$ cat config.mk
export PLATFORM = asap7
export DESIGN_NAME = approx_multiplier_pipe
export DESIGN_NICKNAME = d
export VERILOG_FILES = /design/src/rtl/approx_mult_pkg.sv /design/src/rtl/compressor42_cell.sv /design/src/rtl/approx_multiplier_pipe.sv
export SDC_FILE = /design/constraint.sdc
export NUM_CORES = 1
export LEC_CHECK = 0
export BUFFER_PORTS_ARGS = -buffer_cell BUFx2_ASAP7_75t_R
export CAP_MARGIN = 20
export CORE_MARGIN = 0.5
export CORE_UTILIZATION = 50
export CORNER = TC
export DETAILED_ROUTE_END_ITERATION = 10
export HOLD_SLACK_MARGIN = 2.0
export PLACE_DENSITY = 0.83
export SLEW_MARGIN = 20
export SYNTH_ARGS = -nofsm -noshare
export SYNTH_HDL_FRONTEND = slang
export SYNTH_SLANG_ARGS = --single-unit
$ cat constraint.sdc
# times in ps, capacitances in fF
create_clock -name clk -period 460 [get_ports clk]
set_input_delay 92 -clock clk [delete_from_list [all_inputs] [get_ports clk]]
set_output_delay 92 -clock clk [all_outputs]
set_load 1 [all_outputs]
$ cat src/rtl/approx_mult_pkg.sv
// Shared constants and elaboration helpers for the approximate 4:2-compressor multiplier.
// The helpers size the reduction tree: row counts per level, level count and flat row offsets.
package approx_mult_pkg;

    localparam int   WIDTH_DEFAULT = 8;
    localparam int   PW            = 2 * WIDTH_DEFAULT;
    localparam logic MODE_EXACT    = 1'b0;
    localparam logic MODE_APPROX   = 1'b1;

    function automatic int prod_width(input int width);
        return 2 * width;
    endfunction

    // Each group of four rows collapses to a sum row and a carry row.
    function automatic int next_rows(input int rows);
        return 2 * ((rows + 3) / 4);
    endfunction

    function automatic int num_levels(input int width);
        int rows;
        int lv;
        rows = width;
        lv   = 0;
        while (rows > 2) begin
            rows = next_rows(rows);
            lv++;
        end
        return lv;
    endfunction

    function automatic int rows_at_level(input int width, input int level);
        int rows;
        rows = width;
        for (int i = 0; i < level; i++) begin
            rows = next_rows(rows);
        end
        return rows;
    endfunction

    function automatic int row_base(input int width, input int level);
        int base;
        base = 0;
        for (int i = 0; i < level; i++) begin
            base += rows_at_level(width, i);
        end
        return base;
    endfunction

endpackage

$ cat src/rtl/compressor42_cell.sv
// One column slice of a 4:2 compressor: two chained full adders when exact,
// or the carry-free approximate cell when approx_en is set.
module compressor42_cell (
    input  logic x1,
    input  logic x2,
    input  logic x3,
    input  logic x4,
    input  logic cin,
    input  logic approx_en,
    output logic sum,
    output logic carry,
    output logic cout
);

    logic s1;
    logic c1;
    logic x34;

    always_comb begin
        s1  = x1 ^ x2 ^ x3;
        c1  = (x1 & x2) | (x1 & x3) | (x2 & x3);
        x34 = x3 ^ x4;
        if (approx_en) begin
            sum   = (x34 & x1 & x2) | (~x34 & (x1 | x2));
            carry = x3 | x4;
            cout  = 1'b0;
        end else begin
            sum   = s1 ^ x4 ^ cin;
            carry = (s1 & x4) | (s1 & cin) | (x4 & cin);
            cout  = c1;
        end
    end

endmodule

$ cat src/rtl/approx_multiplier_pipe.sv
// Three-stage unsigned multiplier: operand register, 4:2 compressor tree, final add.
// The low APPROX_COLS columns switch to approximate cells per beat via the mode bit.
module approx_multiplier_pipe
    import approx_mult_pkg::*;
#(
    parameter int WIDTH       = 8,
    parameter int APPROX_COLS = 8
) (
    input  logic                 clk,
    input  logic                 rst_n,
    input  logic                 in_valid,
    output logic                 in_ready,
    input  logic [WIDTH-1:0]     a,
    input  logic [WIDTH-1:0]     b,
    input  logic                 mode,
    output logic                 out_valid,
    input  logic                 out_ready,
    output logic [2*WIDTH-1:0]   product,
    output logic                 out_mode
);

    localparam int PROD_W = prod_width(WIDTH);
    localparam int LEVELS = num_levels(WIDTH);
    localparam int NROWS  = row_base(WIDTH, LEVELS) + 2;

    logic                stall;
    logic                adv;
    logic                vld_p1;
    logic                vld_p2;
    logic [WIDTH-1:0]    a_p1;
    logic [WIDTH-1:0]    b_p1;
    logic                mode_p1;
    logic                mode_p2;
    logic                approx_sel;
    logic [PROD_W-1:0]   sum_row_p2;
    logic [PROD_W-1:0]   carry_row_p2;
    logic [PROD_W-1:0]   tree [NROWS];

    // The whole pipe freezes on output backpressure; bubbles are kept.
    assign stall      = out_valid & ~out_ready;
    assign adv        = ~stall;
    assign in_ready   = adv;
    assign approx_sel = (mode_p1 == MODE_APPROX);

    always_ff @(posedge clk or negedge rst_n) begin
        if (!rst_n) begin
            vld_p1    <= 1'b0;
            vld_p2    <= 1'b0;
            out_valid <= 1'b0;
            product   <= '0;
            out_mode  <= 1'b0;
        end else if (adv) begin
            vld_p1    <= in_valid;
            vld_p2    <= vld_p1;
            out_valid <= vld_p2;
            product   <= sum_row_p2 + carry_row_p2;
            out_mode  <= mode_p2;
        end
    end

    // ---- stage 1 -> 2 boundary: operands in, reduced row pair out ----
    always_ff @(posedge clk) begin
        if (adv) begin
            a_p1         <= a;
            b_p1         <= b;
            mode_p1      <= mode;
            sum_row_p2   <= tree[NROWS-2];
            carry_row_p2 <= tree[NROWS-1];
            mode_p2      <= mode_p1;
        end
    end

    for (genvar i = 0; i < WIDTH; i++) begin : g_pp
        assign tree[i] = {{WIDTH{1'b0}}, a_p1 & {WIDTH{b_p1[i]}}} << i;
    end

    // Level l reads rows at tree[IN_BASE +: NIN] and writes S/C pairs at OUT_BASE.
    for (genvar l = 0; l < LEVELS; l++) begin : g_lvl
        localparam int IN_BASE  = row_base(WIDTH, l);
        localparam int NIN      = rows_at_level(WIDTH, l);
        localparam int OUT_BASE = row_base(WIDTH, l + 1);
        localparam int NGRP     = (NIN + 3) / 4;

        for (genvar k = 0; k < NGRP; k++) begin : g_grp
            logic [PROD_W-1:0] x [4];
            logic [PROD_W-1:0] sum_v;
            logic [PROD_W-1:0] carry_v;
            logic [PROD_W-1:0] cout_v;
            logic [PROD_W-1:0] cin_v;
            logic              unused_msbs;

            for (genvar m = 0; m < 4; m++) begin : g_in
                if (4 * k + m < NIN) begin : g_row
                    assign x[m] = tree[IN_BASE + 4*k + m];
                end else begin : g_zero
                    assign x[m] = '0;
                end
            end

            assign cin_v = {cout_v[PROD_W-2:0], 1'b0};

            for (genvar j = 0; j < PROD_W; j++) begin : g_col
                localparam bit APPROX_COL = (j < APPROX_COLS);

                compressor42_cell u_cell (
                    .x1        (x[0][j]),
                    .x2        (x[1][j]),
                    .x3        (x[2][j]),
                    .x4        (x[3][j]),
                    .cin       (cin_v[j]),
                    .approx_en (approx_sel & APPROX_COL),
                    .sum       (sum_v[j]),
                    .carry     (carry_v[j]),
                    .cout      (cout_v[j])
                );
            end

            // Carries out of the top column fall off the truncated product.
            assign unused_msbs = cout_v[PROD_W-1] ^ carry_v[PROD_W-1];

            assign tree[OUT_BASE + 2*k]     = sum_v;
            assign tree[OUT_BASE + 2*k + 1] = {carry_v[PROD_W-2:0], 1'b0};
        end
    end

endmodule

$ cat asap7_excerpts/config.mk
# Excerpt of asap7/config.mk
# The design's config.mk overrides what is set with ?=.
export DONT_USE_CELLS          = *x1p*_ASAP7* *xp*_ASAP7*
export DONT_USE_CELLS          += SDF* ICG*
export PLACE_DENSITY ?= 0.60
export MIN_ROUTING_LAYER       ?= M2
export MIN_CLK_ROUTING_LAYER   ?= M4
export MAX_ROUTING_LAYER       ?= M7
$ cat asap7_excerpts/tech.lef
# Excerpt of asap7/lef/asap7_tech_1x_201209.lef
LAYER M1
  TYPE ROUTING ;
  DIRECTION VERTICAL ;
  PITCH 0.036 ;
  WIDTH 0.018 ;
END M1
LAYER M2
  TYPE ROUTING ;
  DIRECTION HORIZONTAL ;
  WIDTH 0.018 ;
  PITCH 0.045 0.036 ;
END M2
LAYER M3
  TYPE ROUTING ;
  DIRECTION VERTICAL ;
  PITCH 0.036 ;
  WIDTH 0.018 ;
END M3
LAYER M4
  TYPE ROUTING ;
  DIRECTION HORIZONTAL ;
  PITCH 0.048 ;
  WIDTH 0.024 ;
END M4
LAYER M5
  TYPE ROUTING ;
  DIRECTION VERTICAL ;
  PITCH 0.048 ;
  WIDTH 0.024 ;
END M5
LAYER M6
  TYPE ROUTING ;
  DIRECTION HORIZONTAL ;
  PITCH 0.064 ;
  WIDTH 0.032 ;
END M6
LAYER M7
  TYPE ROUTING ;
  DIRECTION VERTICAL ;
  PITCH 0.064 ;
  WIDTH 0.032 ;
  TYPE ROUTING ;
  DIRECTION VERTICAL ;
END M7
# Excerpt of asap7/lef/asap7sc7p5t_28_R_1x_220121a.lef
SITE asap7sc7p5t
  CLASS CORE ;
  SIZE 0.054 BY 0.270 ;
END asap7sc7p5t
$ cat asap7_excerpts/setRC.tcl
# Excerpt of asap7/setRC.tcl
# kohm/um and fF/um, for estimates until the routed wires are extracted.
set_layer_rc -layer M2 -resistance 4.62311E-02 -capacitance 1.84542E-01
set_layer_rc -layer M3 -resistance 3.63251E-02 -capacitance 1.53955E-01
set_layer_rc -layer M4 -resistance 2.03083E-02 -capacitance 1.89434E-01
set_layer_rc -layer M5 -resistance 1.93005E-02 -capacitance 1.71593E-01
set_layer_rc -layer M6 -resistance 1.18619E-02 -capacitance 1.76146E-01
set_layer_rc -layer M7 -resistance 1.25311E-02 -capacitance 1.47030E-01
set_wire_rc -signal -resistance 3.23151E-02 -capacitance 1.73323E-01
set_wire_rc -clock -resistance 5.13971E-02 -capacitance 1.44549E-01
$ cat asap7_excerpts/cells.lib
/* Excerpt of the cell library that the flow read, with its values unchanged. Cells: for some kinds
   of gate, the type with the most instances after synthesis of the first run. Some cells of the
   worst setup path after layout of the first run are included. Some of that path's arcs have their
   delay table, with only the index points near the path's slews and loads. Where several tables fit
   an arc's edges, the slowest sets its delay; tables that set no delay on this path are left out.
   All files have the units and conditions of the first. Everything else is left out. */
/* asap7/lib/NLDM/asap7sc7p5t_AO_RVT_TT_nldm_211120.lib.gz */
library (asap7sc7p5t_AO_RVT_TT_nldm_211120) {
  delay_model : table_lookup;
  capacitive_load_unit (1,ff);
  leakage_power_unit : "1pW";
  time_unit : "1ps";
  voltage_unit : "1V";
  input_threshold_pct_fall : 50;
  input_threshold_pct_rise : 50;
  nom_temperature : 25;
  nom_voltage : 0.7;
  output_threshold_pct_fall : 50;
  output_threshold_pct_rise : 50;
  slew_lower_threshold_pct_fall : 10;
  slew_lower_threshold_pct_rise : 10;
  slew_upper_threshold_pct_fall : 90;
  slew_upper_threshold_pct_rise : 90;
  operating_conditions (PVT_0P7V_25C) {
    process : 1;
    temperature : 25;
    voltage : 0.7;
  }
  lu_table_template (delay_template_7x7_x1) {
    variable_1 : input_net_transition;
    variable_2 : total_output_net_capacitance;
  }
  cell (AO21x1_ASAP7_75t_R) {
    area : 0.08748;
    leakage_power () {
      value : 121.333;
    }
    pin (Y) {
      direction : output;
      function : "(A1 * A2) + (B)";
      timing () {
        related_pin : "A2";
        timing_sense : positive_unate;
        timing_type : combinational;
        cell_rise (delay_template_7x7_x1) {
          index_1 ("10, 20, 40");
          index_2 ("1.44, 2.88, 5.76");
          values ( \
            "21.6238, 27.6304, 39.1432", \
            "24.5057, 30.5382, 42.0399", \
            "28.6033, 34.7902, 46.37" \
          );
        }
      }
    }
    pin (A1) {
      direction : input;
      capacitance : 0.556025;
    }
    pin (A2) {
      direction : input;
      capacitance : 0.57002;
    }
    pin (B) {
      direction : input;
      capacitance : 0.570737;
    }
  }
}
/* asap7/lib/NLDM/asap7sc7p5t_INVBUF_RVT_TT_nldm_220122.lib.gz */
library (asap7sc7p5t_INVBUF_RVT_TT_nldm_211120) {
  lu_table_template (delay_template_7x7_x1) {
    variable_1 : input_net_transition;
    variable_2 : total_output_net_capacitance;
  }
  cell (BUFx6f_ASAP7_75t_R) {
    area : 0.1458;
    pin (Y) {
      direction : output;
      function : "A";
      timing () {
        related_pin : "A";
        timing_sense : positive_unate;
        timing_type : combinational;
        cell_fall (delay_template_7x7_x1) {
          index_1 ("40, 80");
          index_2 ("2.88, 5.76, 11.52");
          values ( \
            "27.2737, 29.6023, 33.501", \
            "35.5785, 38.1133, 42.1747" \
          );
        }
      }
    }
    pin (A) {
      direction : input;
      capacitance : 1.20287;
    }
  }
  cell (INVx1_ASAP7_75t_R) {
    area : 0.04374;
    leakage_power () {
      value : 51.1588;
    }
    pin (Y) {
      direction : output;
      function : "!A";
    }
    pin (A) {
      direction : input;
      capacitance : 0.619928;
    }
  }
}
/* asap7/lib/NLDM/asap7sc7p5t_OA_RVT_TT_nldm_211120.lib.gz */
library (asap7sc7p5t_OA_RVT_TT_nldm_211120) {
  lu_table_template (delay_template_7x7_x1) {
    variable_1 : input_net_transition;
    variable_2 : total_output_net_capacitance;
  }
  cell (OA211x2_ASAP7_75t_R) {
    area : 0.11664;
    pin (Y) {
      direction : output;
      function : "(A1 * B * C) + (A2 * B * C)";
      timing () {
        related_pin : "B";
        timing_sense : positive_unate;
        timing_type : combinational;
        when : "(A1 * A2 * C)";
        cell_fall (delay_template_7x7_x1) {
          index_1 ("5, 10, 20");
          index_2 ("1.44, 2.88, 5.76");
          values ( \
            "35.09, 39.0991, 45.5272", \
            "36.8354, 40.8781, 47.2683", \
            "40.1358, 44.159, 50.5925" \
          );
        }
      }
    }
    pin (A1) {
      direction : input;
      capacitance : 0.488092;
    }
    pin (A2) {
      direction : input;
      capacitance : 0.516908;
    }
    pin (B) {
      direction : input;
      capacitance : 0.393812;
    }
    pin (C) {
      direction : input;
      capacitance : 0.404454;
    }
  }
}
/* asap7/lib/NLDM/asap7sc7p5t_SEQ_RVT_TT_nldm_220123.lib */
library (asap7sc7p5t_SEQ_RVT_TT_nldm_220123) {
  cell (DFFHQNx1_ASAP7_75t_R) {
    area : 0.2916;
    leakage_power () {
      value : 229.737;
    }
    pin (QN) {
      direction : output;
      function : "IQN";
    }
    pin (CLK) {
      direction : input;
      capacitance : 0.474736;
    }
    pin (D) {
      direction : input;
      capacitance : 0.558822;
    }
    ff (IQN,IQNN) {
      clocked_on : "CLK";
      next_state : "!D";
    }
  }
}
/* asap7/lib/NLDM/asap7sc7p5t_SIMPLE_RVT_TT_nldm_211120.lib.gz */
library (asap7sc7p5t_SIMPLE_RVT_TT_nldm_211120) {
  lu_table_template (delay_template_7x7_x1) {
    variable_1 : input_net_transition;
    variable_2 : total_output_net_capacitance;
  }
  cell (AND2x2_ASAP7_75t_R) {
    area : 0.08748;
    pin (Y) {
      direction : output;
      function : "(A * B)";
      timing () {
        related_pin : "B";
        timing_sense : positive_unate;
        timing_type : combinational;
        cell_rise (delay_template_7x7_x1) {
          index_1 ("10, 20, 40");
          index_2 ("1.44, 2.88, 5.76");
          values ( \
            "21.042, 24.6474, 30.9179", \
            "24.0901, 27.6689, 33.958", \
            "29.1856, 32.8519, 39.2134" \
          );
        }
      }
    }
    pin (A) {
      direction : input;
      capacitance : 0.483326;
    }
    pin (B) {
      direction : input;
      capacitance : 0.526322;
    }
  }
  cell (FAx1_ASAP7_75t_R) {
    area : 0.20412;
    pin (CON) {
      direction : output;
      function : "(!A * !B) + (!A * !CI) + (!B * !CI)";
    }
    pin (SN) {
      direction : output;
      function : "(A * B * !CI) + (A * !B * CI) + (!A * B * CI) + (!A * !B * !CI)";
      timing () {
        related_pin : "CON";
        timing_sense : negative_unate;
        timing_type : combinational_fall;
        when : "(A * B * !CI)";
        cell_fall (delay_template_7x7_x1) {
          index_1 ("20, 40, 80");
          index_2 ("0.72, 1.44");
          values ( \
            "14.0135, 17.6039", \
            "18.2866, 23.1746", \
            "23.8213, 30.5483" \
          );
        }
      }
    }
    pin (A) {
      direction : input;
      capacitance : 1.82696;
    }
    pin (B) {
      direction : input;
      capacitance : 1.99671;
    }
    pin (CI) {
      direction : input;
      capacitance : 1.49446;
    }
  }
  cell (NOR2x1_ASAP7_75t_R) {
    area : 0.08748;
    leakage_power () {
      value : 82.0628;
    }
    pin (Y) {
      direction : output;
      function : "(!A * !B)";
    }
    pin (A) {
      direction : input;
      capacitance : 1.00136;
    }
    pin (B) {
      direction : input;
      capacitance : 1.01718;
    }
  }
  cell (XNOR2x2_ASAP7_75t_R) {
    area : 0.16038;
    pin (Y) {
      direction : output;
      function : "(A * B) + (!A * !B)";
      timing () {
        related_pin : "B";
        timing_sense : negative_unate;
        timing_type : combinational;
        when : "!A";
        cell_fall (delay_template_7x7_x1) {
          index_1 ("5, 10, 20");
          index_2 ("1.44, 2.88");
          values ( \
            "34.1295, 37.7838", \
            "35.6131, 39.2336", \
            "38.2382, 41.883" \
          );
        }
      }
    }
    pin (A) {
      direction : input;
      capacitance : 0.972655;
    }
    pin (B) {
      direction : input;
      capacitance : 0.940348;
    }
  }
}
# Word-level counts from Yosys, hierarchy flattened
# Index checks and enable logic that the tools add are counted.
dict set report totals {
  n_memories 0
  elab_cells 441
  output_inout_bits 19
  ff_bits 64
  latchBits 0
  romBits 0
  inputBits 21
  ramBits 0
}
dict set report op_classes {
  bitwise_logic 387
  n_eq_ne 0
  multipliers 0
  n_reduce_logical 0
  mux 42
  div 0
  n_shift 0
  order_cmp 0
  n_addsub 1
}
# cell n
set ops {}
lappend ops {{1-bit bitwise AND} 159}
lappend ops {{1-bit OR} 110}
lappend ops {{1-bit bitwise XOR} 96}
lappend ops {{8-bit bitwise AND} 8}
lappend ops {{1-bit 2-to-1 mux} 42}
lappend ops {{15-bit by 16-bit adder with 16-bit output} 1}
lappend ops {{1-bit inverter} 14}

# Longest topological paths before layout
# Gate-level depths: netlist of the first run.
dict set report logic_depth {
  ltp_word 17
  mapped_depth 14
}

# Cells and area by module
# From an unflattened synthesis of the first run, not the netlist that was laid out.
dict set report hier_totals {
  cells_unflattened 1106
  hier_area_um2 132.970
}
# module cells_per_inst seq_area_each_um2 instances area_per_inst_um2
set modules_own_cells {}
lappend modules_own_cells {compressor42_cell 14 0.000 48 1.575}
lappend modules_own_cells {approx_multiplier_pipe 434 21.870 1 57.387}

# Worst setup path before layout of the first run
# Ideal clock, no wire load.
dict set report synth_timing {
  kind {reg-to-reg}
  start {register mode_p1 (netlist: approx_sel)}
  end {register sum_row_p2[6]}
  required_time_ps 439.9
  setup_time_ps 20.1
  synth_period_minus_slack_ps 477.1
  path_buffers 4
  path_stages_with_launch 14
  arrival_ps 457.1
  slack_ps -17.1
  cell_sequence {DFFHQNx1 > BUFx6f > BUFx2 > BUFx2 > BUFx2 > OA211x2 > FAx1 > INVx1 > AND2x2 > AO21x2 > FAx1 > XOR2x2 > OA211x2 > AO21x1}
}
dict set report synth_between {
  elab_chain_cells 11
}
# element line
set synth_rtl {}
lappend synth_rtl {{start, declared} approx_multiplier_pipe.sv:32} ;# logic mode_p1;
lappend synth_rtl {{start signal, assigned} approx_multiplier_pipe.sv:66} ;# mode_p1 <= mode;
lappend synth_rtl {{1-bit 2-to-1 mux} compressor42_cell.sv:23} ;# if (approx_en) begin
lappend synth_rtl {{1-bit bitwise AND} compressor42_cell.sv:29} ;# carry = (s1 & x4) | (s1 & cin) | (x4 & cin);
lappend synth_rtl {{1-bit OR (2 in a row)} compressor42_cell.sv:29}
lappend synth_rtl {{1-bit 2-to-1 mux} compressor42_cell.sv:23}
lappend synth_rtl {{1-bit bitwise AND} compressor42_cell.sv:21} ;# c1 = (x1 & x2) | (x1 & x3) | (x2 & x3);
lappend synth_rtl {{1-bit OR (2 in a row)} compressor42_cell.sv:21}
lappend synth_rtl {{1-bit 2-to-1 mux} compressor42_cell.sv:23}
lappend synth_rtl {{1-bit bitwise XOR} compressor42_cell.sv:28} ;# sum = s1 ^ x4 ^ cin;
lappend synth_rtl {{1-bit 2-to-1 mux *} compressor42_cell.sv:23}
lappend synth_rtl {{end signal, assigned} approx_multiplier_pipe.sv:67} ;# sum_row_p2 <= tree[NROWS-2];
lappend synth_rtl {{end, declared} approx_multiplier_pipe.sv:35} ;# logic [PROD_W-1:0] sum_row_p2;
# Mark *: on every way between the ends. The rest lies on a longest branch, timed or not.
# A chain may end at the register's enable or synchronous reset.

# Final worst setup path of the first run
dict set report layout_timing {
  start {register b_p1[1]}
  end {register sum_row_p2[5]}
}
dict set report layout_between {
  elab_chain_cells 15
}
# element line
set layout_rtl {}
lappend layout_rtl {{start, declared} approx_multiplier_pipe.sv:31} ;# logic [WIDTH-1:0] b_p1;
lappend layout_rtl {{start signal, assigned} approx_multiplier_pipe.sv:65} ;# b_p1 <= b;
lappend layout_rtl {{8-bit bitwise AND *} approx_multiplier_pipe.sv:74} ;# assign tree[i] = {{WIDTH{1'b0}}, a_p1 & {WIDTH{b_p1[i]}}} << i;
lappend layout_rtl {{1-bit bitwise AND} compressor42_cell.sv:21}
lappend layout_rtl {{1-bit OR (2 in a row)} compressor42_cell.sv:21}
lappend layout_rtl {{1-bit 2-to-1 mux} compressor42_cell.sv:23}
lappend layout_rtl {{1-bit bitwise AND} compressor42_cell.sv:29}
lappend layout_rtl {{1-bit OR (2 in a row)} compressor42_cell.sv:29}
lappend layout_rtl {{1-bit 2-to-1 mux} compressor42_cell.sv:23}
lappend layout_rtl {{1-bit bitwise AND} compressor42_cell.sv:21}
lappend layout_rtl {{1-bit OR (2 in a row)} compressor42_cell.sv:21}
lappend layout_rtl {{1-bit 2-to-1 mux} compressor42_cell.sv:23}
lappend layout_rtl {{1-bit bitwise XOR} compressor42_cell.sv:28}
lappend layout_rtl {{1-bit 2-to-1 mux *} compressor42_cell.sv:23}
# Marked as above.

# Use of the excerpt's cells after synthesis of the first run
# cell_type n area_um2
set synth_cells_by_type {}
lappend synth_cells_by_type {AO21x1 56 4.899}
lappend synth_cells_by_type {INVx1 55 2.406}
lappend synth_cells_by_type {NOR2x1 53 4.636}
lappend synth_cells_by_type {DFFHQNx1 44 12.830}
lappend synth_cells_by_type {AND2x2 33 2.887}
lappend synth_cells_by_type {XNOR2x2 28 4.491}
lappend synth_cells_by_type {FAx1 23 4.695}
lappend synth_cells_by_type {OA211x2 10 1.166}
lappend synth_cells_by_type {BUFx6f 2 0.292}
lappend synth_cells_by_type {{types not in the excerpt (28)} 273 34.525}
lappend synth_cells_by_type {{all cells} 577 72.827}

# Cell delays on the worst setup path of the routed design of the first run
# Extracted parasitics: loads include the wires, and delays are computed at the effective capacitance, not at the whole load.
dict set report layout_launch {
  kind {reg-to-reg}
  launch_clk_at_ps 64.3
}
# cell_type arc edge_in_out input_wire_delay_ps input_slew_ps fanout load_fF arc_delay_ps
set layout_arcs {}
lappend layout_arcs {DFFHQNx2 {CLK -> QN} {rise -> fall} 0.0 24.0 6 5.88 78.2}
lappend layout_arcs {BUFx6f {A -> Y} {fall -> fall} 1.4 42.5 3 3.18 28.0}
lappend layout_arcs {OAI22x1 {A1 -> Y} {fall -> rise} 0.2 9.6 3 2.20 17.4}
lappend layout_arcs {AND2x2 {B -> Y} {rise -> rise} 0.1 38.3 1 1.06 27.8}
lappend layout_arcs {XNOR2x2 {B -> Y} {rise -> fall} 0.1 10.8 1 1.53 36.0}
lappend layout_arcs {FAx1 {CI -> CON} {fall -> rise} 0.1 12.5 2 1.18 24.5}
lappend layout_arcs {FAx1 {CON -> SN} {rise -> fall} 0.0 41.0 1 0.67 18.0}
lappend layout_arcs {INVx1 {A -> Y} {fall -> rise} 0.0 25.1 1 0.63 12.1}
lappend layout_arcs {AO21x1 {A2 -> Y} {rise -> rise} 0.0 12.8 2 2.87 28.2}
lappend layout_arcs {FAx1 {A -> SN} {rise -> rise} 0.4 30.6 2 1.36 52.4}
lappend layout_arcs {AND3x1 {B -> Y} {rise -> rise} 0.1 51.9 1 0.72 32.0}
lappend layout_arcs {INVx1 {A -> Y} {rise -> fall} 0.1 13.7 1 0.62 8.2}
lappend layout_arcs {OA21x2 {B -> Y} {fall -> fall} 0.0 8.0 1 0.46 16.0}
lappend layout_arcs {OA211x2 {B -> Y} {fall -> fall} 0.0 8.0 1 1.16 35.3}
lappend layout_arcs {AOI21x1 {B -> Y} {fall -> rise} 0.0 15.3 1 0.60 12.9}
dict set report layout_capture {
  arrival_ps 494.2
  required_time_ps 510.5
  slack_ps 16.3
}

==> results of run 1 <==
-- kinds of logic after synthesis --
kind of cell,Yosys count
other cells,1
simple gates,178
fa+ha+maj,42
buf+inv,98
compound gates,140
flops,64
xor+xnor,54
-- cell usage after synthesis --
master / instances / area share (%)
AO21x1: 56 / 6.7
OA21x2: 30 / 4.2
XOR2x2: 23 / 5.1
TIEHIx1: 1 / 0.060
XOR2x1: 1 / 0.24
BUFx2: 37 / 3.7
DFFHQNx1: 44 / 18
AND3x1: 9 / 1.1
OA211x2: 10 / 1.6
OR2x2: 32 / 3.8
AO21x2: 2 / 0.28
OR3x1: 6 / 0.72
OA222x2: 1 / 0.24
OAI21x1: 10 / 1.6
AND2x2: 33 / 4.0
XNOR2x2: 28 / 6.2
DFFASRHQNx1: 20 / 10
BUFx3: 3 / 0.36
AO221x2: 1 / 0.22
AO221x1: 2 / 0.40
BUFx6f: 2 / 0.40
MAJx2: 19 / 3.4
INVx4: 1 / 0.12
AO32x1: 2 / 0.32
XNOR2x1: 2 / 0.48
AOI22x1: 1 / 0.20
INVx1: 55 / 3.3
AO22x1: 2 / 0.36
OR4x1: 9 / 1.3
OAI22x1: 8 / 1.6
OA31x2: 2 / 0.60
AO222x2: 1 / 0.24
OR5x1: 3 / 0.48
NAND2x1: 33 / 4.0
FAx1: 23 / 6.4
AOI21x1: 12 / 1.9
NOR2x1: 53 / 6.4
-- state kept, by name, summed over array words and instances, names as in the netlist --
signal,cells
out_valid,1
mode_p2,1
vld_p2,1
carry_row_p2,11
product,16
b_p1,8
approx_sel,1
sum_row_p2,15
vld_p1,1
out_mode,1
a_p1,8
-- worst max-delay path by stage --
stage | endpoint | cells after the start
global placement | sum_row_p2[6]$_DFFE_PN_ | 11
detailed placement | sum_row_p2[6]$_DFFE_PN_ | 11
floorplan | sum_row_p2[6]$_DFFE_PN_ | 13
CTS | sum_row_p2[6]$_DFFE_PN_ | 11
global route | sum_row_p2[4]$_DFFE_PN_ | 10
finish | sum_row_p2[5]$_DFFE_PN_ | 13
-- timing repair --
action	4_1_cts	5_1_grt
setup endpoints to repair	0	4
gates resized for setup	0	4
setup buffers	0	3
-- power by group through the flow --
stage	sequential (W)	clock (W)	combinational, W
2_1_floorplan	0.000319	0	0.000676
3_3_place_gp	0.000336	0	0.000730
3_5_place_dp	0.000338	0	0.000743
4_1_cts	0.000331	0.000133	0.000745
5_1_grt	0.000336	0.000138	0.000791
6_report	0.000331	0.000131	0.000755
-- critical path: stages (launching register included) --
cell and delay, ps:
DFFHQNx2 78, BUFx6f 28, OAI22x1 17, AND2x2 28, XNOR2x2 36, FAx1 43
INVx1 12, AO21x1 28, FAx1 52, AND3x1 32, INVx1 8, OA21x2 16
OA211x2 35, AOI21x1 13
-- area by class of cell --
cell class / count / area share, %
Clock buffer: 12 / 1.856
Clock inverter: 4 / 0.5045
Inverter: 56 / 3.117
Multi-Input combinational cell: 414 / 57.62
Sequential cell: 64 / 25.28
Tap cell: 88 / 3.171
Tie cell: 20 / 1.081
Timing Repair Buffer: 72 / 7.369
-- stage by stage --
step / area [µm²] / hold slack [ps] / setup TNS, ps / setup slack, ps / util (%)
floorplan: 73.73 / 52.01 / -0.8469 / -0.8469 / -
global placement: 78.64 / 53.65 / 0 / 11.64 / 55.22
detailed placement: 78.64 / 54.48 / 0 / 6.745 / 55.22
CTS: 80.55 / 34.41 / 0 / 9.641 / 56.56
global route: 80.92 / 31.60 / 0 / 0.7760 / 56.82
finish: 80.92 / 33.38 / 0 / 16.33 / 56.82
-- metal layers --
layer  vias to the layer above  global-route usage, %
M1                        1924                      -
M2                        2718                  21.61
M3                         246                  19.25
M4                          21                  2.807
M5                           0                  1.803
M6                           0                      0
M7                           -                      0
==> run_results.csv, run 1 <==
group,metric,value,unit
outcome,outcome,"completed",
detailed_routing,wl_m2,472,µm
detailed_routing,drc,0,
layout,mostFrequentLayoutCells,"AO21x1, INVx1, NOR2x1",
placed_design,gp_congestion,0.5424,
critical_path,reg2reg_setup_slack,16,ps
critical_path,arrival,494,ps
layout,multi_input_area,46.63,µm²
pwr,pwr-share-seq,27.2,%
critical_path,rr_startpoint,"b_p1[1]$_DFFE_PN_",
timing,drv_slew,0,
layout,register_area,20.46,µm²
critical_path,reg2reg_to,"sum_row_p2[5]$_DFFE_PN_",
critical_path,reg2reg_depth,13,
layout,drive_gt1_share,42.83,%
yosys,yosysWarnings,1,
clock_tree,cts.sinks,64,
pwr,netSwitchingFraction,37.97,%
floorplan,num_io_pins,40,
clock_tree,cts-htree-levels,3,
detailed_routing,highest_layer,"M5",
timing,worst_slew_pin_slew,120.0,ps
worst_hold_path,worstHoldPathType,"input pin to asynchronous set/reset pin",
clock_tree,cts_buffers,9,
pwr,ir_drop,4.401,mV
detailed_routing,postRouteAntennaNets,0,
layout,final_common_cell,"AO21x1",
global_route,grt_max_degree,44,
floorplan,die_width,13.07,µm
detailed_routing,vias,4909,
clock_tree,clk_path_buf_depth,2,
yosys,syn_area,72.83,µm²
floorplan,row_count,44,
timing,setup_viol,0,
global_route,grt_pass1_wl,2042,µm
critical_path,cp-end-kind,"flip-flop",
pwr,pwr-share-clk,10.8,%
layout,num_antenna_cells,0,
placed_design,io_buffers,39,
critical_path,startpoint,"b_p1[1]$_DFFE_PN_",
pwr,power_leakage,62.47,nW
clock_tree,root_buffer,"BUFx4",
pwr,power,0.001217,W
critical_path,cp_max_fo,6,
detailed_routing,routed_wl,1212,µm
layout,n_fill_cell,721,
timing,rsz0062_at_grt,"no",
yosys,synth-simple-area-share,21.68,%
layout,syn_to_final_growth,11.11,%
floorplan,dieHeight,13.07,µm
detailed_routing,detail_route.first_pass.iterations,3,
clock_tree,cts_tree,"done",
layout,finalNonFillerCells,730,
layout,fin_nets,681,
yosys,yosysSeqAreaShare,28.03,%
placed_design,hpwlAfterDp,946.7,µm
detailed_routing,wl_m3,623,µm
global_route,grt_usage,9.380,%
timing,clock_skew,4.543,ps
placed_design,dp.cells,711,
clock_tree,hold_buffers,0,
detailed_routing,wire_per_inst,1.660,µm
yosys,synth-xor-area-share,11.95,%
timing,fin_crit,443.7,ps
floorplan,start_util,51.14,%
critical_path,crit_required,510,ps
pwr,combPwrFrac,62.0,%
timing,timing.final.crit_share,96.45,%
yosys,synth-compound-area-share,20.52,%
yosys,synth.distinct_cells,37,
pwr,switchingPower,0.0004622,W
job,drv_cap,0,
timing,max_freq,2254,MHz
pwr,p_int,0.0007551,W
clock_tree,worstSkewPairLatency,64,ps
global_route,grt_pass1_vias,4533,
clock_tree,path_clk_slew,24,ps
timing,max-slew-margin-rel,62.51,%
floorplan,dieArea,170.8,µm²
yosys,synth-seq-cells,64,
yosys,synthAdderAreaFrac,9.870,%
yosys,avgSynthCellArea,0.1262,µm²
timing,hold_viol_final,0,
detailed_routing,drt_iter0_markers,63,
floorplan,core,142.4,µm²
critical_path,path_class,"flip-flop to flip-flop",
detailed_routing,m4WireLength,101,µm
global_route,overflow,0,
detailed_routing,via_per_inst,6.725,
yosys,syn_inst,577,
yosys,synth_comb_area_leader,"simple AND/OR/NAND/NOR gates",
pwr,powerDensity,15040,nW/µm²
critical_path,setup.worst_path.start_class,"flip-flop",
Power figures use the tool's default switching activity.
==> inputs of run 2 (changes only) <==
--- a/config.mk
+++ b/config.mk
@@ -5,11 +5,12 @@
 export SDC_FILE = /design/constraint.sdc
 export NUM_CORES = 1
 export LEC_CHECK = 0
-export BUFFER_PORTS_ARGS = -buffer_cell BUFx2_ASAP7_75t_R
+export BUFFER_PORTS_ARGS = -buffer_cell BUFx4_ASAP7_75t_R
 export CAP_MARGIN = 20
 export CORE_MARGIN = 0.5
 export CORE_UTILIZATION = 50
 export CORNER = TC
+export CTS_CLUSTER_DIAMETER = 40
 export DETAILED_ROUTE_END_ITERATION = 10
 export HOLD_SLACK_MARGIN = 2.0
 export PLACE_DENSITY = 0.83
==> run_results.csv, run 2 (same netlist as run 1, synthesis figures left out) <==
group,metric,value,unit
layout,multi_input_area,46.64,µm²
job,drv_cap,0,
detailed_routing,detail_route.first_pass.iterations,3,
floorplan,start_util,51.14,%
critical_path,rr_startpoint,"b_p1[0]$_DFFE_PN_",
clock_tree,path_clk_slew,21,ps
layout,largest_reg_flops,16,
timing,clock_skew,3.970,ps
worst_hold_path,worstHoldPathType,"input pin to asynchronous set/reset pin",
layout,final_common_cell,"AO21x1",
clock_tree,clk_path_buf_depth,2,
clock_tree,cts_buffers,9,
placed_design,io_buffers,39,
outcome,outcome,"completed",
detailed_routing,vias,4779,
placed_design,hpwlAfterDp,941,µm
clock_tree,root_buffer,"BUFx4",
layout,n_fill_cell,720,
critical_path,slowest_delay,80,ps
pwr,ir_drop,3.975,mV
detailed_routing,drc,0,
detailed_routing,via_per_inst,6.565,
timing,holdWs,30.05,ps
detailed_routing,drt_iter0_markers,82,
floorplan,row_count,44,
timing,setup_viol,0,
detailed_routing,postRouteAntennaNets,0,
floorplan,dieHeight,13.07,µm
floorplan,dieArea,170.8,µm²
timing,worst_slew_pin_slew,117.5,ps
clock_tree,cts-htree-levels,3,
timing,hold_viol_final,0,
layout,drive_gt1_share,42.50,%
timing,max-slew-margin-rel,63.27,%
layout,largest_register,"product",
layout,syn_to_final_growth,12.89,%
critical_path,reg2reg_setup_slack,17,ps
global_route,grt_pass1_wl,2000,µm
critical_path,cp-end-kind,"flip-flop",
timing,max_freq,2258,MHz
layout,num_antenna_cells,0,
detailed_routing,routed_wl,1198,µm
critical_path,path_class,"flip-flop to flip-flop",
critical_path,path_cells,"NOR2x1 -> XNOR2x2 -> XNOR2x2 -> FAx1 -> INVx1 -> AND2x2 -> AO21x2 -> FAx1 -> XOR2x2 -> OA211x2 -> AO21x1",
critical_path,cp_max_fo,7,
timing,timing.final.crit_share,96.27,%
global_route,grt_pass1_vias,4432,
placed_design,gp_congestion,0.5358,
clock_tree,cts.sinks,64,
placed_design,dp.cells,710,
clock_tree,worstSkewPairLatency,63,ps
layout,top_regs,"product x16, sum_row_p2 x15, carry_row_p2 x11",
layout,fin_nets,679,
critical_path,setup.worst_path.start_class,"flip-flop",
layout,register_area,20.43,µm²
critical_path,startpoint,"b_p1[0]$_DFFE_PN_",
timing,setup_tns,0,ps
layout,finalNonFillerCells,728,
detailed_routing,wire_per_inst,1.646,µm
timing,drv_slew,0,
critical_path,crit_required,511,ps
critical_path,cp_slowest_cell,"DFFHQNx2",
pwr,power_leakage,64.90,nW
global_route,grt_max_degree,43,
critical_path,arrival,494,ps
layout,mostFrequentLayoutCells,"AO21x1, INVx1, NOR2x1",
pwr,power,0.001240,W
timing,fin_crit,442.9,ps
floorplan,num_io_pins,40,
global_route,grt_usage,9.233,%
pwr,powerDensity,15080,nW/µm²
layout,fin_util,57.73,%
floorplan,die_width,13.07,µm
clock_tree,cts_tree,"done",
floorplan,core,142.4,µm²
global_route,overflow,0,
## run 2: cell count changes in the layout (fill, tap and decap cells not counted), sizes merged
| cell | before | now |
|---|---|---|
| INV | 60 | 57 |
| BUF | 84 | 85 |
## run 2: worst paths after layout
kind	end	cells past startpoint
worst max-delay path	sum_row_p2[6]$_DFFE_PN_	11
worst min-delay path	product[4]$_DFFE_PN0N_	1
worst max register to register	sum_row_p2[6]$_DFFE_PN_	11
worst min register to register	out_valid$_DFFE_PN0N_	1
max in group asynchronous	product[13]$_DFFE_PN0N_	1
min in group clk	out_valid$_DFFE_PN0N_	1
## run 2: per-layer routing
metal / global-route usage [%] / up-vias / wire length (µm)
M4: 2.903 / 17 / 100
M7: 0 / - / 0
M2: 21.62 / 2631 / 479
M1: - / 1922 / -
M6: 0 / 0 / 0
M5: 1.627 / 0 / 13
M3: 18.65 / 209 / 605
## run 2: repair_timing
item / in CTS / in global routing
resized for setup: 0 / 2
setup buffers: 0 / 2
setup endpoints to repair: 0 / 2
hold buffers: 0 / 0
## run 2: stage by stage
stage / cell area (µm²) / setup slack (ps)
after CTS: 82.01 / 9.037
after detailed placement: 79.81 / 7.220
after global placement: 79.81 / 18.74
after floorplan: 73.73 / -0.8469
after global routing: 82.22 / -2.751
final: 82.22 / 17.15
## run 2: power by group
part | switching (W) | internal, W
sequential | 0.0000618 | 0.000268
clock | 0.0000593 | 0.0000892
combinational | 0.000331 | 0.000431
## run 2: area by class of cell
type,instances,share of cell area (%)
tie,20,1.064
clock buffer,15,2.589
tap,88,3.121
clock inverter,1,0.08867
timing repair buffer,70,8.494
inverter,56,3.068
sequential,64,24.84
multi-input combinational,414,56.73
## run 2: worst max-delay path: cells and delay by family, from the launching register on
family,cells,cell delay (ps)
xor gates and xnor gates,3,117
and+or+nand+nor,2,50
adders and majority gates,2,98
buffers and inverters,1,15
AOI/OAI and AO/OA,3,71
DFF,1,80
==> inputs of run 3 (changes only) <==
--- a/config.mk
+++ b/config.mk
@@ -14,6 +14,7 @@
 export DETAILED_ROUTE_END_ITERATION = 10
 export HOLD_SLACK_MARGIN = 2.0
 export PLACE_DENSITY = 0.83
+export RECOVER_POWER = 25
 export SLEW_MARGIN = 20
 export SYNTH_ARGS = -nofsm -noshare
 export SYNTH_HDL_FRONTEND = slang
==> constraint.sdc (replaced) <==
# times in ps, capacitances in fF
create_clock -name clk -period 360 [get_ports clk]
set_input_delay 72 -clock clk [delete_from_list [all_inputs] [get_ports clk]]
set_output_delay 72 -clock clk [all_outputs]
set_load 1 [all_outputs]
==> run_results.csv, run 3 (same netlist as run 1, synthesis figures left out) <==
group,metric,value,unit
outcome,outcome,"complete, but fails checks",
outcome,violations,"setup timing",
clock_tree,clk_path_buf_depth,2,
layout,finalNonFillerCells,811,
critical_path,cpMostUsedCell,"FAx1",
layout,num_antenna_cells,0,
pwr,power,0.001679,W
timing,hold_viol_final,0,
detailed_routing,wire_per_inst,1.668,µm
detailed_routing,drc,0,
detailed_routing,detail_route.first_pass.iterations,4,
detailed_routing,vias,5291,
layout,fin_nets,762,
clock_tree,root_buffer,"BUFx4",
critical_path,path_cells,"OR4x1 -> AND2x2 -> XNOR2x2 -> FAx1 -> INVx1 -> AO21x2 -> FAx1 -> BUFx3 -> OA21x2 -> OA211x2 -> AOI21x1",
layout,top_regs,"product x16, sum_row_p2 x15, carry_row_p2 x11",
detailed_routing,via_per_inst,6.524,
critical_path,cp_slowest_cell,"DFFHQNx2",
placed_design,io_buffers,39,
floorplan,die_width,13.07,µm
floorplan,start_util,51.14,%
clock_tree,worstSkewPairLatency,65,ps
layout,largest_register,"product",
placed_design,hpwlAfterDp,1034,µm
timing,setup_viol,18,
floorplan,dieArea,170.8,µm²
floorplan,dieHeight,13.07,µm
clock_tree,cts-htree-levels,3,
floorplan,core,142.4,µm²
timing,rsz0062_at_grt,"yes",
timing,worst_slew_pin_slew,127.9,ps
critical_path,cp-end-kind,"flip-flop",
critical_path,path_class,"flip-flop to flip-flop",
critical_path,crit_required,409,ps
timing,drv_slew,0,
layout,largest_reg_flops,16,
floorplan,num_io_pins,40,
layout,mostFrequentLayoutCells,"BUFx3, AO21x1, INVx1",
critical_path,setup.worst_path.start_class,"flip-flop",
pwr,ir_drop,5.022,mV
timing,timing.final.crit_share,120.5,%
layout,final_common_cell,"BUFx3",
global_route,grt_pass1_vias,4961,
timing,setup_tns,-859.6,ps
placed_design,dp_slack,-73.91,ps
timing,setup_ws,-73.65,ps
pwr,powerDensity,18740,nW/µm²
clock_tree,cts_tree,"done",
pwr,power_leakage,75.13,nW
global_route,grt_pass1_wl,2246,µm
worst_hold_path,worstHoldPathType,"input pin to asynchronous set/reset pin",
layout,syn_to_final_growth,22.98,%
global_route,grt_usage,10.39,%
job,drv_cap,0,
layout,drive_gt1_share,50.35,%
critical_path,reg2reg_depth,11,
global_route,grt_max_degree,44,
detailed_routing,postRouteAntennaNets,0,
placed_design,dp.cells,780,
critical_path,slowest_delay,76,ps
detailed_routing,routed_wl,1353,µm
timing,fin_crit,433.7,ps
critical_path,arrival,483,ps
global_route,overflow,0,
clock_tree,cts.sinks,64,
timing,clock_skew,4.465,ps
timing,max_freq,2306,MHz
floorplan,row_count,44,
detailed_routing,drt_iter0_markers,110,
timing,max-slew-margin-rel,60.02,%
clock_tree,cts_buffers,9,
clock_tree,hold_buffers,0,
placed_design,gp_congestion,0.5247,
clock_tree,path_clk_slew,22,ps
critical_path,cp_max_fo,5,
==> run 3: changes by cell type in the layout (fill, tap and decap cells not counted), moves of 3 or more <==
cell    delta
NOR2x2     +5
NOR2x1     -5
BUFx3     +81
INVx4      +3
==> run 3: timing repair <==
action / in CTS / in global routing
setup buffers: 10 / 5
gates cloned: 1 / 0
pin swaps: 16 / 13
endpoints found under the setup margin: 18 / 19
gates resized for setup: 6 / 4
==> run 3: critical path, delay by kind of cell (launching register included) <==
| kind | cells | cell delay, ps |
|---|---|---|
| AO/OA/AOI/OAI | 4 | 100 |
| adder cells (fa/ha/maj) | 2 | 95 |
| flip-flops | 1 | 76 |
| AND/OR/NAND/NOR | 2 | 75 |
| buffers and inverters | 2 | 41 |
| XOR/XNOR | 1 | 30 |
==> run 3: cell type report <==
type | instances | area, µm²
tie cells | 20 | 0.8748
clock buffers | 13 | 1.575
fillers | 704 | 52.85
clock inverters | 3 | 0.2624
inverters | 56 | 2.552
flip-flops and latches | 64 | 20.43
repair buffers | 153 | 14.26
well taps | 88 | 2.566
multi-input cells | 414 | 47.05
==> run 3: per-stage QoR <==
stage / hold slack (ps) / instance area, µm² / utilization [%]
floorplan: 50.84 / 74.75 / -
global placement: 53.79 / 86.05 / 60.42
detailed placement: 54.07 / 86.05 / 60.42
CTS: 9.034 / 88.97 / 62.47
global route: 12.90 / 89.56 / 62.89
finish: 15.44 / 89.56 / 62.89
==> run 3: worst paths after layout <==
kind / slack, ps / endpoint / from
max: -74 / sum_row_p2[5]$_DFFE_PN_ / a_p1[5]$_DFFE_PN_
min: 15 / product[5]$_DFFE_PN0N_ / rst_n
max reg2reg: -74 / sum_row_p2[5]$_DFFE_PN_ / a_p1[5]$_DFFE_PN_
min reg2reg: 54 / sum_row_p2[0]$_DFFE_PN_ / sum_row_p2[0]$_DFFE_PN_
max in group asynchronous: 321 / vld_p1$_DFFE_PN0N_ / rst_n
min in group clk: 34 / a_p1[7]$_DFFE_PN_ / a[7]
==> run 3: report_power, final <==
group	switching, W	internal (W)	leakage, nW
Sequential	0.0000697	0.000343	13.6
Clock	0.0000803	0.0000837	2.30
Combinational	0.000465	0.000638	59.2
Total	0.000614	0.00106	75.1
==> run 3: layer usage <==
| layer | global-route usage, % | routed length [µm] | vias up |
|---|---|---|---|
| M1 | - | - | 2088 |
| M4 | 2.903 | 125 | 29 |
| M7 | 0 | 0 | - |
| M2 | 23.23 | 493 | 2915 |
| M5 | 2.479 | 23 | 0 |
| M6 | 0 | 0 | 0 |
| M3 | 21.73 | 710 | 259 |
